[config.mk]
export PLATFORM = ihp-sg13g2
export DESIGN_NAME = frame_scheduler
export DESIGN_NICKNAME = d
export VERILOG_FILES = /design/src/rtl/frame_scheduler.sv
export SDC_FILE = /design/constraint.sdc
export NUM_CORES = 1
export LEC_CHECK = 0
export BUFFER_PORTS_ARGS = -buffer_cell sg13g2_buf_4
export CAP_MARGIN = 15
export CORE_UTILIZATION = 40
export CTS_BUF_LIST = sg13g2_buf_8
export CTS_CLUSTER_DIAMETER = 30
export DETAILED_ROUTE_END_ITERATION = 6
export PLACE_DENSITY_LB_ADDON = 0.15
export RECOVER_POWER = 100
export SYNTH_ARGS = -nofsm -noshare
export SYNTH_HDL_FRONTEND = slang
export SYNTH_SLANG_ARGS = --single-unit
[constraint.sdc]
create_clock -name clk -period 1.55 [get_ports clk]
set_input_delay 0.2325 -clock clk [delete_from_list [all_inputs] [get_ports clk]]
set_output_delay 0.2325 -clock clk [all_outputs]
set_load 0.01 [all_outputs]
[src/rtl/frame_scheduler.sv]
// frame_scheduler: sequences one frame of raster work across a bank of task units.
//   Parameters: UNITS = number of raster task units, OBJ_W = object index/count width.
//   Ports:
//     clk, rst_n            - rising-edge clock, asynchronous active-low reset
//     frame_start           - request a new frame (an overrun if already busy)
//     object_count          - objects in the frame, captured when a frame is accepted
//     unit_enable           - usable units, captured when a frame is accepted
//     obj_req / obj_index   - request the object at obj_index from the object buffer
//     obj_valid             - object buffer has presented the requested object
//     task_start            - one-cycle broadcast start to the units
//     task_done             - per-unit one-cycle completion pulses
//     depth_write_start     - one-cycle pulse starting depth write-back
//     depth_write_complete  - write-back finished
//     buffer_select         - front/back buffer selector, flips once per finished frame
//     busy                  - high whenever not idle
//     frame_done            - one-cycle pulse when the frame is finished
//     frame_overrun         - one-cycle pulse when frame_start arrives while busy
module frame_scheduler #(
    parameter int UNITS = 16,
    parameter int OBJ_W = 8
) (
    input  logic             clk,
    input  logic             rst_n,
    input  logic             frame_start,
    input  logic [OBJ_W-1:0] object_count,
    input  logic [UNITS-1:0] unit_enable,
    output logic             obj_req,
    output logic [OBJ_W-1:0] obj_index,
    input  logic             obj_valid,
    output logic             task_start,
    input  logic [UNITS-1:0] task_done,
    output logic             depth_write_start,
    input  logic             depth_write_complete,
    output logic             buffer_select,
    output logic             busy,
    output logic             frame_done,
    output logic             frame_overrun
);
    typedef enum logic [2:0] {IDLE, FETCH, DISPATCH, WAIT_UNITS, NEXT, FLUSH, SWAP} state_t;
    localparam logic [OBJ_W-1:0] ONE = 1;
    state_t state, state_nx;
    logic [OBJ_W-1:0] count_q, idx_nx;
    logic [UNITS-1:0] enable_q, done_mask, mask_nx;
    logic accept;
    assign accept = (state == IDLE) && frame_start;
    always_comb begin
        state_nx = state;
        idx_nx   = obj_index;
        mask_nx  = done_mask;
        case (state)
            IDLE: if (frame_start) begin
                idx_nx   = '0;
                state_nx = (object_count == '0) ? FLUSH : FETCH;
            end
            FETCH: state_nx = obj_valid ? DISPATCH : FETCH;
            DISPATCH: begin
                // disabled units never report, so they start out already done
                mask_nx  = ~enable_q;
                state_nx = WAIT_UNITS;
            end
            WAIT_UNITS: begin
                // a completion arriving this cycle counts toward the exit decision
                mask_nx  = done_mask | task_done;
                state_nx = (&mask_nx) ? NEXT : WAIT_UNITS;
            end
            NEXT: if (obj_index == count_q - ONE) state_nx = FLUSH;
                else begin
                    idx_nx   = obj_index + ONE;
                    state_nx = FETCH;
                end
            FLUSH: state_nx = depth_write_complete ? SWAP : FLUSH;
            SWAP: state_nx = IDLE;
            default: state_nx = IDLE;
        endcase
    end
    // outputs are registered from the next state so they line up with the state they describe
    always_ff @(posedge clk or negedge rst_n) begin
        if (!rst_n) begin
            state             <= IDLE;
            obj_index         <= '0;
            done_mask         <= '0;
            count_q           <= '0;
            enable_q          <= '0;
            obj_req           <= 1'b0;
            task_start        <= 1'b0;
            depth_write_start <= 1'b0;
            frame_done        <= 1'b0;
            frame_overrun     <= 1'b0;
            busy              <= 1'b0;
            buffer_select     <= 1'b0;
        end else begin
            state             <= state_nx;
            obj_index         <= idx_nx;
            done_mask         <= mask_nx;
            count_q           <= accept ? object_count : count_q;
            enable_q          <= accept ? unit_enable : enable_q;
            obj_req           <= state_nx == FETCH;
            task_start        <= state_nx == DISPATCH;
            depth_write_start <= (state_nx == FLUSH) && (state != FLUSH);
            frame_done        <= state_nx == SWAP;
            frame_overrun     <= frame_start && (state != IDLE);
            busy              <= state_nx != IDLE;
            buffer_select     <= buffer_select ^ (state_nx == SWAP);
        end
    end
endmodule
Yosys cells after proc, flatten, opt, wreduce, memory -nomap -nowiden
Cells that the tools add are included.
Cells by class
  add/subtract/negate cells: 2
  equality and inequality tests: 13
  reduce and logical (&&, ||, !) cells: 11
  magnitude comparators: 0
  multipliers: 0
  mux-type cells: 11
  bitwise operators: 3
  shift operators: 0
  divide/modulo/power cells: 0
Operators with widths (count)
  $pmux W16 S2: 1
  $pmux W3 S6: 1
  $mux W8: 2
  $not A16 Y16: 1
  $or A16 B16 Y16: 1
  $pmux W8 S2: 1
  $reduce_and A16 Y1: 1
  $eq A3 B3 Y1 const B: 4
  $mux W3: 4
  $eq A3 B2 Y1 const B: 3
  $add A8 B1 Y8 const B: 1
  $eq A8 B8 Y1: 1
  $logic_not A8 Y1: 1
  $sub A8 B1 Y8 const B: 1
  $eq A3 B1 Y1 const B: 2
  $reduce_bool A3 Y1: 2
  $mux W2: 2
  $ne A2 B2 Y1 const B: 2
  $reduce_bool A2 Y1: 2
  $logic_and A1 B1 Y1: 3
  $logic_not A3 Y1: 1
  $ne A3 B3 Y1 const B: 1
  $reduce_and A3 Y1: 1
  $xor A1 B1 Y1: 1
Word-level totals
  latch bits: 0
  bits of input ports: 45
  memory bits (read-only): 0
  memories: 0
  register bits after elaboration: 58
  output and inout bits: 15
  memory bits (writable): 0
  logic and storage cells: 52

Longest topological paths before layout
Gate-level depths: netlist of run 1.
  word-level depth: 6
  depth in mapped cells: 8
  depth with buffers taken out: 6

Least setup slack after synthesis of run 1
OpenSTA, ideal clock, no wires.
  path type: register -> register
  from: reg obj_index[3]
  to: reg busy
  stages on the path, launching flop included: 8
  slack: 0.217 ns
  required time: 1.413 ns
  path buffers: 1
  period minus slack after synthesis: 1.333 ns
  data arrival time: 1.196 ns
  library setup time: 0.137 ns
  path through: dfrbpq_1 > xor2_1 > mux2_1 > a21o_1 > and4_1 > buf_4 > a221oi_1 > nand4_1
On the way
  cells in the longest elaborated chain, start to end: 4
RTL lines
  start: declaration: RTL line 28  | output logic [OBJ_W-1:0] obj_index,
  start signal: assignment: RTL line 93  | obj_index <= idx_nx;
  $eq A8 B8 Y1: RTL line 66  | NEXT: if (obj_index == count_q - ONE) state_nx = FLUSH;
  $mux W3: RTL line 66
  $pmux W3 S6: RTL line 50  | case (state)
  $reduce_bool A3 Y1: RTL line 102  | busy <= state_nx != IDLE;
  end signal: assignment: RTL line 89  | busy <= 1'b0;
  end signal: assignment: RTL line 102
  end: declaration: RTL line 35  | output logic busy,
No other way between the ends.
A chain may end at the register's enable or synchronous reset.

Worst setup path after layout of run 1
  from: reg count_q[0]
  to: reg obj_index[3]
On the way
  cells in the longest elaborated chain, start to end: 4
RTL lines
  start: declaration: RTL line 42  | logic [OBJ_W-1:0] count_q, idx_nx;
  start signal: assignment: RTL line 95  | count_q <= accept ? object_count : count_q;
  $sub A8 B1 Y8: RTL line 66
  $eq A8 B8 Y1: RTL line 66
  $ne A2 B2 Y1 (no line)
  $reduce_and A3 Y1 (no line)
No other way between the ends.

==> results.py, run 1 <==
metrics = {
    "timing": {
        "maxSlewHeadroom_pct": 86.8,
        "setup_viol": 0,
        "fin_tns_setup_ns": 0,
        "max_freq_ghz": 0.745,
        "rsz0062_at_grt": "no",
        "fin_hold_ws_ns": 0.195,
        "worstMarginPinSlew_ns": 0.330,
        "drv_slew": 0,
        "skew_ns": 0.00462,
        "post-route-period-util_pct": 86.6,
        "fanout_violations": 1,
        "report.final.hold_viol_count": 0,
        "fin_ws_ns": 0.208,
        "period_needed_ns": 1.34,
    },
    "route": {
        "antenna_left": 0,
        "wl_mm": 10.4,
        "wl_per_cell_um": 26.4,
        "dr.pass1.iters": 4,
        "vias_per_cell": 6.09,
        "drc": 0,
        "dr.first_iter.drc_count": 127,
        "vias": 2392,
    },
    "run_status": {
        "failed_checks": "max-fanout violations",
        "outcome": "complete, but fails checks",
    },
    "pwr": {
        "power.leakage_nw": 409,
        "peakVddDrop_uv": 6950,
        "power_w": 0.00593,
        "cellPowerDensity_nw_per_um2": 902,
    },
    "global_route": {
        "grt_pass1_wl_mm": 16.5,
        "gr-total-overflow": 0,
        "grt_max_degree": 17,
        "grt_util_all_layers_pct": 6.75,
        "globalRoutemetal2Util_pct": 16.7,
        "grt_pass1_vias": 2545,
        "use_metal4_pct": 0.0414,
        "gr-max-usage-layer": "Metal2",
        "antenna_found_initial": 0,
        "grtUsagemetal3_pct": 10.9,
    },
    "die": {
        "fp.dieArea_um2": 22300,
        "die_y_um": 149,
        "core.rowCount": 29,
        "io_pins": 60,
        "n_tap_cell": 0,
        "initial_core_util_pct": 41.9,
        "core_area_um2": 12500,
        "die_w_um": 149,
    },
    "logic_synthesis": {
        "syn-cell-area_um2": 5220,
        "postSynthCellCount": 292,
        "synth_flop_cell": "dfrbpq_1",
        "synth.distinct_cells": 30,
        "avgSynthCellArea_um2": 17.9,
        "ys_seq_elements": 58,
        "syn_nets": 337,
        "yosys.area.top_type": "dfrbpq_1",
        "yosysSeqAreaShare_pct": 54.4,
        "yosysTopAreaCellShare_pct": 54.4,
        "synth-warning-count": 1,
        "yosys-top-cells-area": "dfrbpq_1 (54%), mux2_1 (9.0%), o21ai_1 (5.0%), nor2_1 (3.5%), a22oi_1 (3.3%)",
    },
    "worst_setup_path": {
        "arrival_ns": 1.44,
        "crit_type": "reg -> reg",
        "required_ns": 1.65,
        "worst_setup_path_end_kind": "flop",
        "start_kind": "flop",
        "critPathMaxFanout": 8,
    },
    "place": {
        "dpl.hpwl_mm": 8.18,
        "pre_cts_ws_ns": 0.203,
        "gp_congestion": 0.504,
        "portBuffers": 59,
    },
    "finish": {
        "num-nets-final": 434,
        "register_area_um2": 2840,
        "diodes": 0,
        "synthToLayoutAreaGrowth_pct": 25.8,
        "multi_input_area_um2": 2120,
        "drive_gt1_share_pct": 16.0,
        "nFillCells": 712,
    },
    "min_path": {
        "hold_path.class": "in -> reg",
    },
    "clock_tree": {
        "cts_tree": "built",
        "cts_made_buffers": 17,
        "path_clk_slew_ns": 0.03,
        "cts_hold_buf": 0,
        "clkSinkCount": 58,
        "clkLatencyLatePin_ns": 0.22,
        "cts_buffer_depth": 2,
        "postCtsResizedCells": 0,
        "cts_root_buf": "buf_8",
        "htree_levels": 4,
        "postCtsSetupBuffers": 0,
    },
    "run": {
        "maxCapViolCount": 0,
    },
}
[final timing paths]
check | start | endpoint | slack [ns] | cells past startpoint
setup reg to reg | count_q[0] | obj_index[3] | 0.21 | 7
min in group asynchronous | rst_n | enable_q[4] | 0.28 | 1
hold / removal | frame_start | frame_overrun | 0.20 | 3
hold reg to reg | buffer_select | buffer_select | 0.28 | 1
max in group asynchronous | rst_n | enable_q[1] | 0.65 | 4
setup / recovery | count_q[0] | obj_index[3] | 0.21 | 7
[stage by stage]
step                      utilization (%)  instances  cell area, um2
after floorplan                         -        292            5220
after global placement               49.8        370            6220
after detailed placement             49.8        370            6220
after CTS                            53.3        393            6650
after global routing                 52.7        393            6570
final                                52.7        393            6570
[where the power goes]
part           total [W]  switching [W]  internal, W
Sequential       0.00312       0.000269      0.00285
Combinational    0.00156       0.000797     0.000763
Clock            0.00125       0.000439     0.000806
[logic make-up after synthesis]
kind of cell | Yosys count | share of synthesized area (%)
buffers and inverters | 37 | 5.04
XOR/XNOR | 8 | 2.22
multiplexers | 26 | 9.03
flip-flops | 58 | 54.4
AO/OA/AOI/OAI | 51 | 9.75
AND/OR/NAND/NOR | 112 | 19.6
[metal layers]
layer,routed length (um),vias to the layer above
Metal5,0,-
Metal4,353,0
Metal3,4680,64
Metal2,5350,1053
Metal1,-,1275
[placed cells by master, fill, tap and decap left out, drive strengths merged]
| cell | instances |
|---|---|
| xnor2 | 4 |
| inv | 27 |
| a21oi | 2 |
| nor3 | 14 |
| nand3 | 17 |
| and3 | 1 |
| nor2 | 25 |
| a22oi | 16 |
| and4 | 2 |
| dfrbpq | 58 |
| nand2b | 5 |
| nand2 | 19 |
| and2 | 3 |
| nor4 | 7 |
| xor2 | 4 |
| nand4 | 11 |
| nand3b | 3 |
| a221oi | 2 |
| nor2b | 5 |
| o21ai | 29 |
| dlygate4sd2 | 10 |
| mux2 | 26 |
| buf | 101 |
| a21o | 2 |
[sequential cells by signal (all words and copies together), names as in the netlist]
register	cells
state	3
count_q	8
buffer_select	1
enable_q	16
obj_req	1
frame_done	1
obj_index	8
done_mask	16
depth_write_start	1
busy	1
frame_overrun	1
task_start	1
[area by class of cell]
type,instances,share of cell area (%)
Multi-Input combinational cell,197,32.2
Sequential cell,58,43.2
Clock inverter,6,0.497
Inverter,21,1.74
Clock buffer,17,6.10
Timing Repair Buffer,94,16.2
[cell usage after synthesis, types with 2 or more instances]
cell type  instances
nor2_1            25
nand3_1           17
a21oi_1            2
nand2_1           18
nand4_1           11
nand3b_1           3
a221oi_1           2
nor3_1            13
a21o_1             2
mux2_1            26
buf_1              9
nor4_1             6
buf_2              5
a22oi_1           16
and4_1             2
nand2b_1           4
nor2b_1            5
o21ai_1           29
dfrbpq_1          58
and2_1             3
inv_1             21
xor2_1             4
xnor2_1            4
[worst max-delay path: stages (launching register included)]
cell and delay (ns):
dfrbpq_1 0.22, nor4_2 0.22, xnor2_1 0.11, nor2_1 0.09, and4_1 0.19, buf_1 0.17
nand3_1 0.13, nand4_1 0.08
(Power assumes the default switching activity.)
==> inputs of run 2 (changes only) <==
- CAP_MARGIN: 15 -> 25
- CTS_BUF_LIST: sg13g2_buf_8 -> default
==> run 2 against run 1 <==
Effect of this change: flip-flop and latch count unchanged; critical path type unchanged; clock skew about the same; utilization down 0.073 points; die area unchanged; the run still ends with max-fanout violations unresolved.
==> results.py, run 2 (synthesis results as in run 1) <==
metrics = {
    "worst_setup_path": {
        "reg2reg_to": "obj_index[3]",
        "worstReg2RegStart": "count_q[0]",
        "crit_type": "reg -> reg",
        "worst_setup_path_end_kind": "flop",
        "arrival_ns": 1.55,
        "regToRegSetupSlack_ns": 0.20,
        "critPathMaxFanout": 8,
        "ff2ff_path_depth": 7,
        "required_ns": 1.75,
        "start_kind": "flop",
    },
    "finish": {
        "nFillCells": 712,
        "num-nets-final": 434,
        "synthToLayoutAreaGrowth_pct": 25.6,
        "diodes": 0,
        "drive_gt1_share_pct": 16.0,
        "final_cell_mix": "dfrbpq_1 (58), buf_4 (44), buf_1 (41)",
        "reg_top3": "done_mask (16), enable_q (16)",
        "multi_input_area_um2": 2120,
        "register_area_um2": 2840,
        "final_common_cell": "dfrbpq_1",
    },
    "timing": {
        "fin_ws_ns": 0.203,
        "rsz0062_at_grt": "no",
        "drv_slew": 0,
        "period_needed_ns": 1.35,
        "setup_viol": 0,
        "report.final.hold_viol_count": 0,
        "max_freq_ghz": 0.742,
        "worstMarginPinSlew_ns": 0.331,
        "fin_tns_setup_ns": 0,
        "maxSlewHeadroom_pct": 86.8,
        "post-route-period-util_pct": 86.9,
        "fanout_violations": 1,
        "skew_ns": 0.00464,
    },
    "die": {
        "n_tap_cell": 0,
        "core.rowCount": 29,
        "die_w_um": 149,
        "io_pins": 60,
        "initial_core_util_pct": 41.9,
        "fp.dieArea_um2": 22300,
        "die_y_um": 149,
        "core_area_um2": 12500,
    },
    "place": {
        "pre_cts_ws_ns": 0.203,
        "portBuffers": 59,
        "gp_congestion": 0.504,
        "dpl.hpwl_mm": 8.18,
    },
    "clock_tree": {
        "postCtsResizedCells": 0,
        "clkSinkCount": 58,
        "postCtsSetupBuffers": 0,
        "cts_tree": "built",
        "cts_hold_buf": 0,
        "htree_levels": 4,
        "cts_root_buf": "buf_4",
        "cts_made_buffers": 17,
        "path_clk_slew_ns": 0.03,
        "clkLatencyLatePin_ns": 0.33,
        "cts_buffer_depth": 2,
    },
    "global_route": {
        "antenna_found_initial": 0,
        "grt_max_degree": 17,
        "grt_pass1_wl_mm": 16.5,
        "grt_pass1_vias": 2545,
        "gr-total-overflow": 0,
        "grt_util_all_layers_pct": 6.75,
    },
    "pwr": {
        "clockPowerShare_pct": 20.7,
        "combPwrFrac_pct": 26.4,
        "cellPowerDensity_nw_per_um2": 900,
        "power.leakage_nw": 409,
        "pwr-share-seq_pct": 52.9,
        "switching_share_pct": 25.5,
        "p_sw_w": 0.00151,
        "internal_power_w": 0.00440,
        "peakVddDrop_uv": 6820,
    },
    "min_path": {
        "hold_path.class": "in -> reg",
        "hold_end": "frame_overrun",
        "hold_path_depth": 3,
        "worstHoldStart": "frame_start",
    },
    "route": {
        "metal3_length_mm": 4.69,
        "dr.pass1.iters": 4,
        "dr.first_iter.drc_count": 126,
        "wl_metal2_mm": 5.40,
        "vias": 2406,
        "wl_per_cell_um": 26.5,
        "drc": 0,
        "wl_mm": 10.4,
        "vias_per_cell": 6.12,
        "antenna_left": 0,
        "metal4WireLength_um": 309,
    },
    "run": {
        "maxCapViolCount": 0,
    },
    "run_status": {
        "failed_checks": "max-fanout violations",
        "outcome": "complete, but fails checks",
    },
}
run 2: cell count changes in the layout (fill, tap and decap cells not counted):
cell   before  now
buf_4      43   44
buf_8      17   16
run 2: final cells by class:
cell class,count,share of cell area [%]
multi-input cells,197,32.2
inverters,21,1.74
clock inverters,6,0.498
clock buffers,17,5.97
flip-flops and latches,58,43.3
repair buffers,94,16.3
run 2: stage by stage:
| step | cell area, um2 | hold slack (ns) | power, W | utilization (%) | std cells |
|---|---|---|---|---|---|
| detailed placement | 6220 | 0.275 | 0.00476 | 49.8 | 370 |
| global route | 6560 | 0.0577 | 0.00624 | 52.6 | 393 |
| global placement | 6220 | 0.267 | 0.00473 | 49.8 | 370 |
| finish | 6560 | 0.0870 | 0.00591 | 52.6 | 393 |
| floorplan | 5220 | 0.256 | 0.00420 | - | 292 |
| CTS | 6640 | 0.0790 | 0.00601 | 53.3 | 393 |
run 2: per-layer routing:
layer / share of wire (%) / GRT usage (%)
Metal2: 52 / 16.7
Metal3: 45 / 10.9
Metal4: 3.0 / 0.0414
Metal5: 0 / 0
run 2: worst max path at each step:
stage | endpoint | from | slack [ns] | cells past startpoint
floorplan | busy | obj_index[3] | 0.22 | 7
global placement | depth_write_start | task_done[13] | 0.21 | 7
detailed placement | depth_write_start | task_done[13] | 0.20 | 7
CTS | obj_index[3] | count_q[0] | 0.21 | 7
global route | obj_index[2] | count_q[0] | 0.07 | 7
finish | obj_index[3] | count_q[0] | 0.20 | 7
run 2: power by group through the flow:
stage                     clock [W]  sequential (W)  combinational, W
after floorplan                   0         0.00307           0.00113
final                       0.00123         0.00312           0.00156
after global placement            0         0.00314           0.00160
after detailed placement          0         0.00315           0.00161
after CTS                   0.00125         0.00314           0.00162
after global routing        0.00132         0.00318           0.00173
run 2: worst max-delay path, cell delays in order, from the launching register on:
cell and delay [ns]:
dfrbpq_1 0.22, nor4_2 0.23, xnor2_1 0.11, nor2_1 0.09
and4_1 0.19, buf_1 0.17, nand3_1 0.13, nand4_1 0.08
==> inputs of run 3 (changes only) <==
- BUFFER_PORTS_ARGS: -buffer_cell sg13g2_buf_4 -> -buffer_cell sg13g2_buf_2
==> run 3 against run 2 <==
Effect of this change: the run still ends with max-fanout violations unresolved; die area did not move; global-route usage is 0.095 points lower; utilization fell by 2.5 points; fmax rose by 0.24%; combinational power decreased by 3%; critical path depth is 1 lower; via count grew 0.62%; register-to-register slack hardly changed; clock skew fell by 0.0017 ns; sequential power about the same; clock power about the same.
==> results.py, run 3 (synthesis results as in run 1) <==
metrics = {
    "place": {
        "portBuffers": 59,
        "gp_congestion": 0.500,
        "placed_cell_area_um2": 5870,
        "dpl.hpwl_mm": 7.88,
    },
    "finish": {
        "diodes": 0,
        "reg_top3": "done_mask (16), enable_q (16)",
        "final_area_um2": 6250,
        "final_cell_mix": "dfrbpq_1 (58), buf_1 (48), buf_2 (44)",
        "synthToLayoutAreaGrowth_pct": 19.6,
        "drive_gt1_share_pct": 16.6,
        "nFillCells": 738,
        "num-nets-final": 432,
        "final_common_cell": "dfrbpq_1",
    },
    "die": {
        "core.rowCount": 29,
        "die_y_um": 149,
        "fp.dieArea_um2": 22300,
        "initial_core_util_pct": 41.9,
        "core_area_um2": 12500,
        "die_w_um": 149,
        "n_tap_cell": 0,
        "io_pins": 60,
    },
    "worst_setup_path": {
        "crit_type": "reg -> reg",
        "arrival_ns": 1.54,
        "critPathMaxFanout": 4,
        "worst_path_largest_cell_delay_ns": 0.27,
        "start_kind": "flop",
        "worst_setup_path_end_kind": "flop",
        "cp_cell_sequence": "xor2_1, mux2_1, a21o_1, and4_1, a221oi_1, nand4_1",
        "critPathSlowestCell": "a221oi_1",
        "required_ns": 1.75,
    },
    "global_route": {
        "antenna_found_initial": 0,
        "grt_util_all_layers_pct": 6.65,
        "grt_pass1_wl_mm": 16.3,
        "grt_pass1_vias": 2603,
        "grt_max_degree": 17,
        "gr-total-overflow": 0,
    },
    "clock_tree": {
        "cts_root_buf": "buf_4",
        "htree_levels": 4,
        "postCtsResizedCells": 0,
        "cts_tree": "built",
        "postCtsSetupBuffers": 0,
        "cts_buffer_depth": 2,
        "clkSinkCount": 58,
        "cts_made_buffers": 17,
        "cts_hold_buf": 0,
        "clkLatencyLatePin_ns": 0.33,
        "path_clk_slew_ns": 0.03,
    },
    "timing": {
        "rsz0062_at_grt": "no",
        "period_needed_ns": 1.34,
        "skew_ns": 0.00295,
        "setup_viol": 0,
        "maxSlewHeadroom_pct": 83.9,
        "drv_slew": 0,
        "fanout_violations": 1,
        "report.final.hold_viol_count": 0,
        "max_freq_ghz": 0.744,
        "post-route-period-util_pct": 86.7,
        "worstMarginPinSlew_ns": 0.404,
        "fin_tns_setup_ns": 0,
    },
    "pwr": {
        "clockPowerShare_pct": 20.8,
        "cellPowerDensity_nw_per_um2": 936,
        "internal_power_w": 0.00435,
        "p_sw_w": 0.00149,
        "power.leakage_nw": 421,
        "switching_share_pct": 25.5,
        "power_w": 0.00585,
        "combPwrFrac_pct": 26.0,
        "peakVddDrop_uv": 18400,
        "pwr-share-seq_pct": 53.2,
    },
    "run_status": {
        "failed_checks": "max-fanout violations",
        "outcome": "complete, but fails checks",
    },
    "run": {
        "maxCapViolCount": 0,
    },
    "route": {
        "antenna_left": 0,
        "wl_mm": 10.2,
        "drc": 0,
        "dr.first_iter.drc_count": 166,
        "dr.pass1.iters": 4,
        "vias_per_cell": 6.19,
        "wl_per_cell_um": 26.1,
        "vias": 2421,
    },
    "min_path": {
        "hold_path.class": "in -> reg",
    },
}
## run 3: critical path: cells and delay by family, from the launching register on
kind | cells | cell delay (ns)
AO/OA/AOI/OAI | 2 | 0.40
XOR/XNOR | 1 | 0.16
multiplexers | 1 | 0.18
AND/OR/NAND/NOR | 2 | 0.25
flip-flops | 1 | 0.22
## run 3: power groups by stage
stage	Sequential [W]	Combinational (W)	Clock, W
6_report	0.00311	0.00152	0.00122
5_1_grt	0.00318	0.00172	0.00132
4_1_cts	0.00313	0.00156	0.00124
3_5_place_dp	0.00314	0.00155	0
3_3_place_gp	0.00314	0.00154	0
2_1_floorplan	0.00307	0.00113	0
## run 3: stage by stage
stage               instances  utilization [%]  setup slack, ns  hold WS, ns
floorplan                 292                -            0.217        0.256
global placement          368             47.1            0.213        0.267
detailed placement        368             47.1            0.215        0.270
CTS                       391             50.5            0.202       0.0782
global route              391             50.1           0.0320       0.0623
finish                    391             50.1            0.206       0.0895
## run 3: final cells by class
| cell class | count | area, um2 | area share (%) |
|---|---|---|---|
| flip-flops and latches | 58 | 2840 | 45.5 |
| clock inverters | 6 | 32.7 | 0.523 |
| repair buffers | 92 | 748 | 12.0 |
| multi-input cells | 197 | 2120 | 33.9 |
| clock buffers | 17 | 392 | 6.27 |
| inverters | 21 | 114 | 1.83 |
## run 3: per-layer routing
metal,track usage (%),wire length (um),vias up
Metal1,-,-,1273
Metal5,0,0,-
Metal3,11.0,4780,57
Metal4,0,192,0
Metal2,16.1,5220,1091
## run 3: worst paths after layout
kind	start	to	slack [ns]	cells after the start
worst max-delay path	count_q[3]	busy	0.21	6
worst min-delay path	frame_start	frame_overrun	0.09	3
worst max register to register	count_q[3]	busy	0.21	6
worst min register to register	buffer_select	buffer_select	0.27	1
max in group asynchronous	rst_n	count_q[4]	0.82	3
min in group asynchronous	rst_n	enable_q[4]	0.18	1
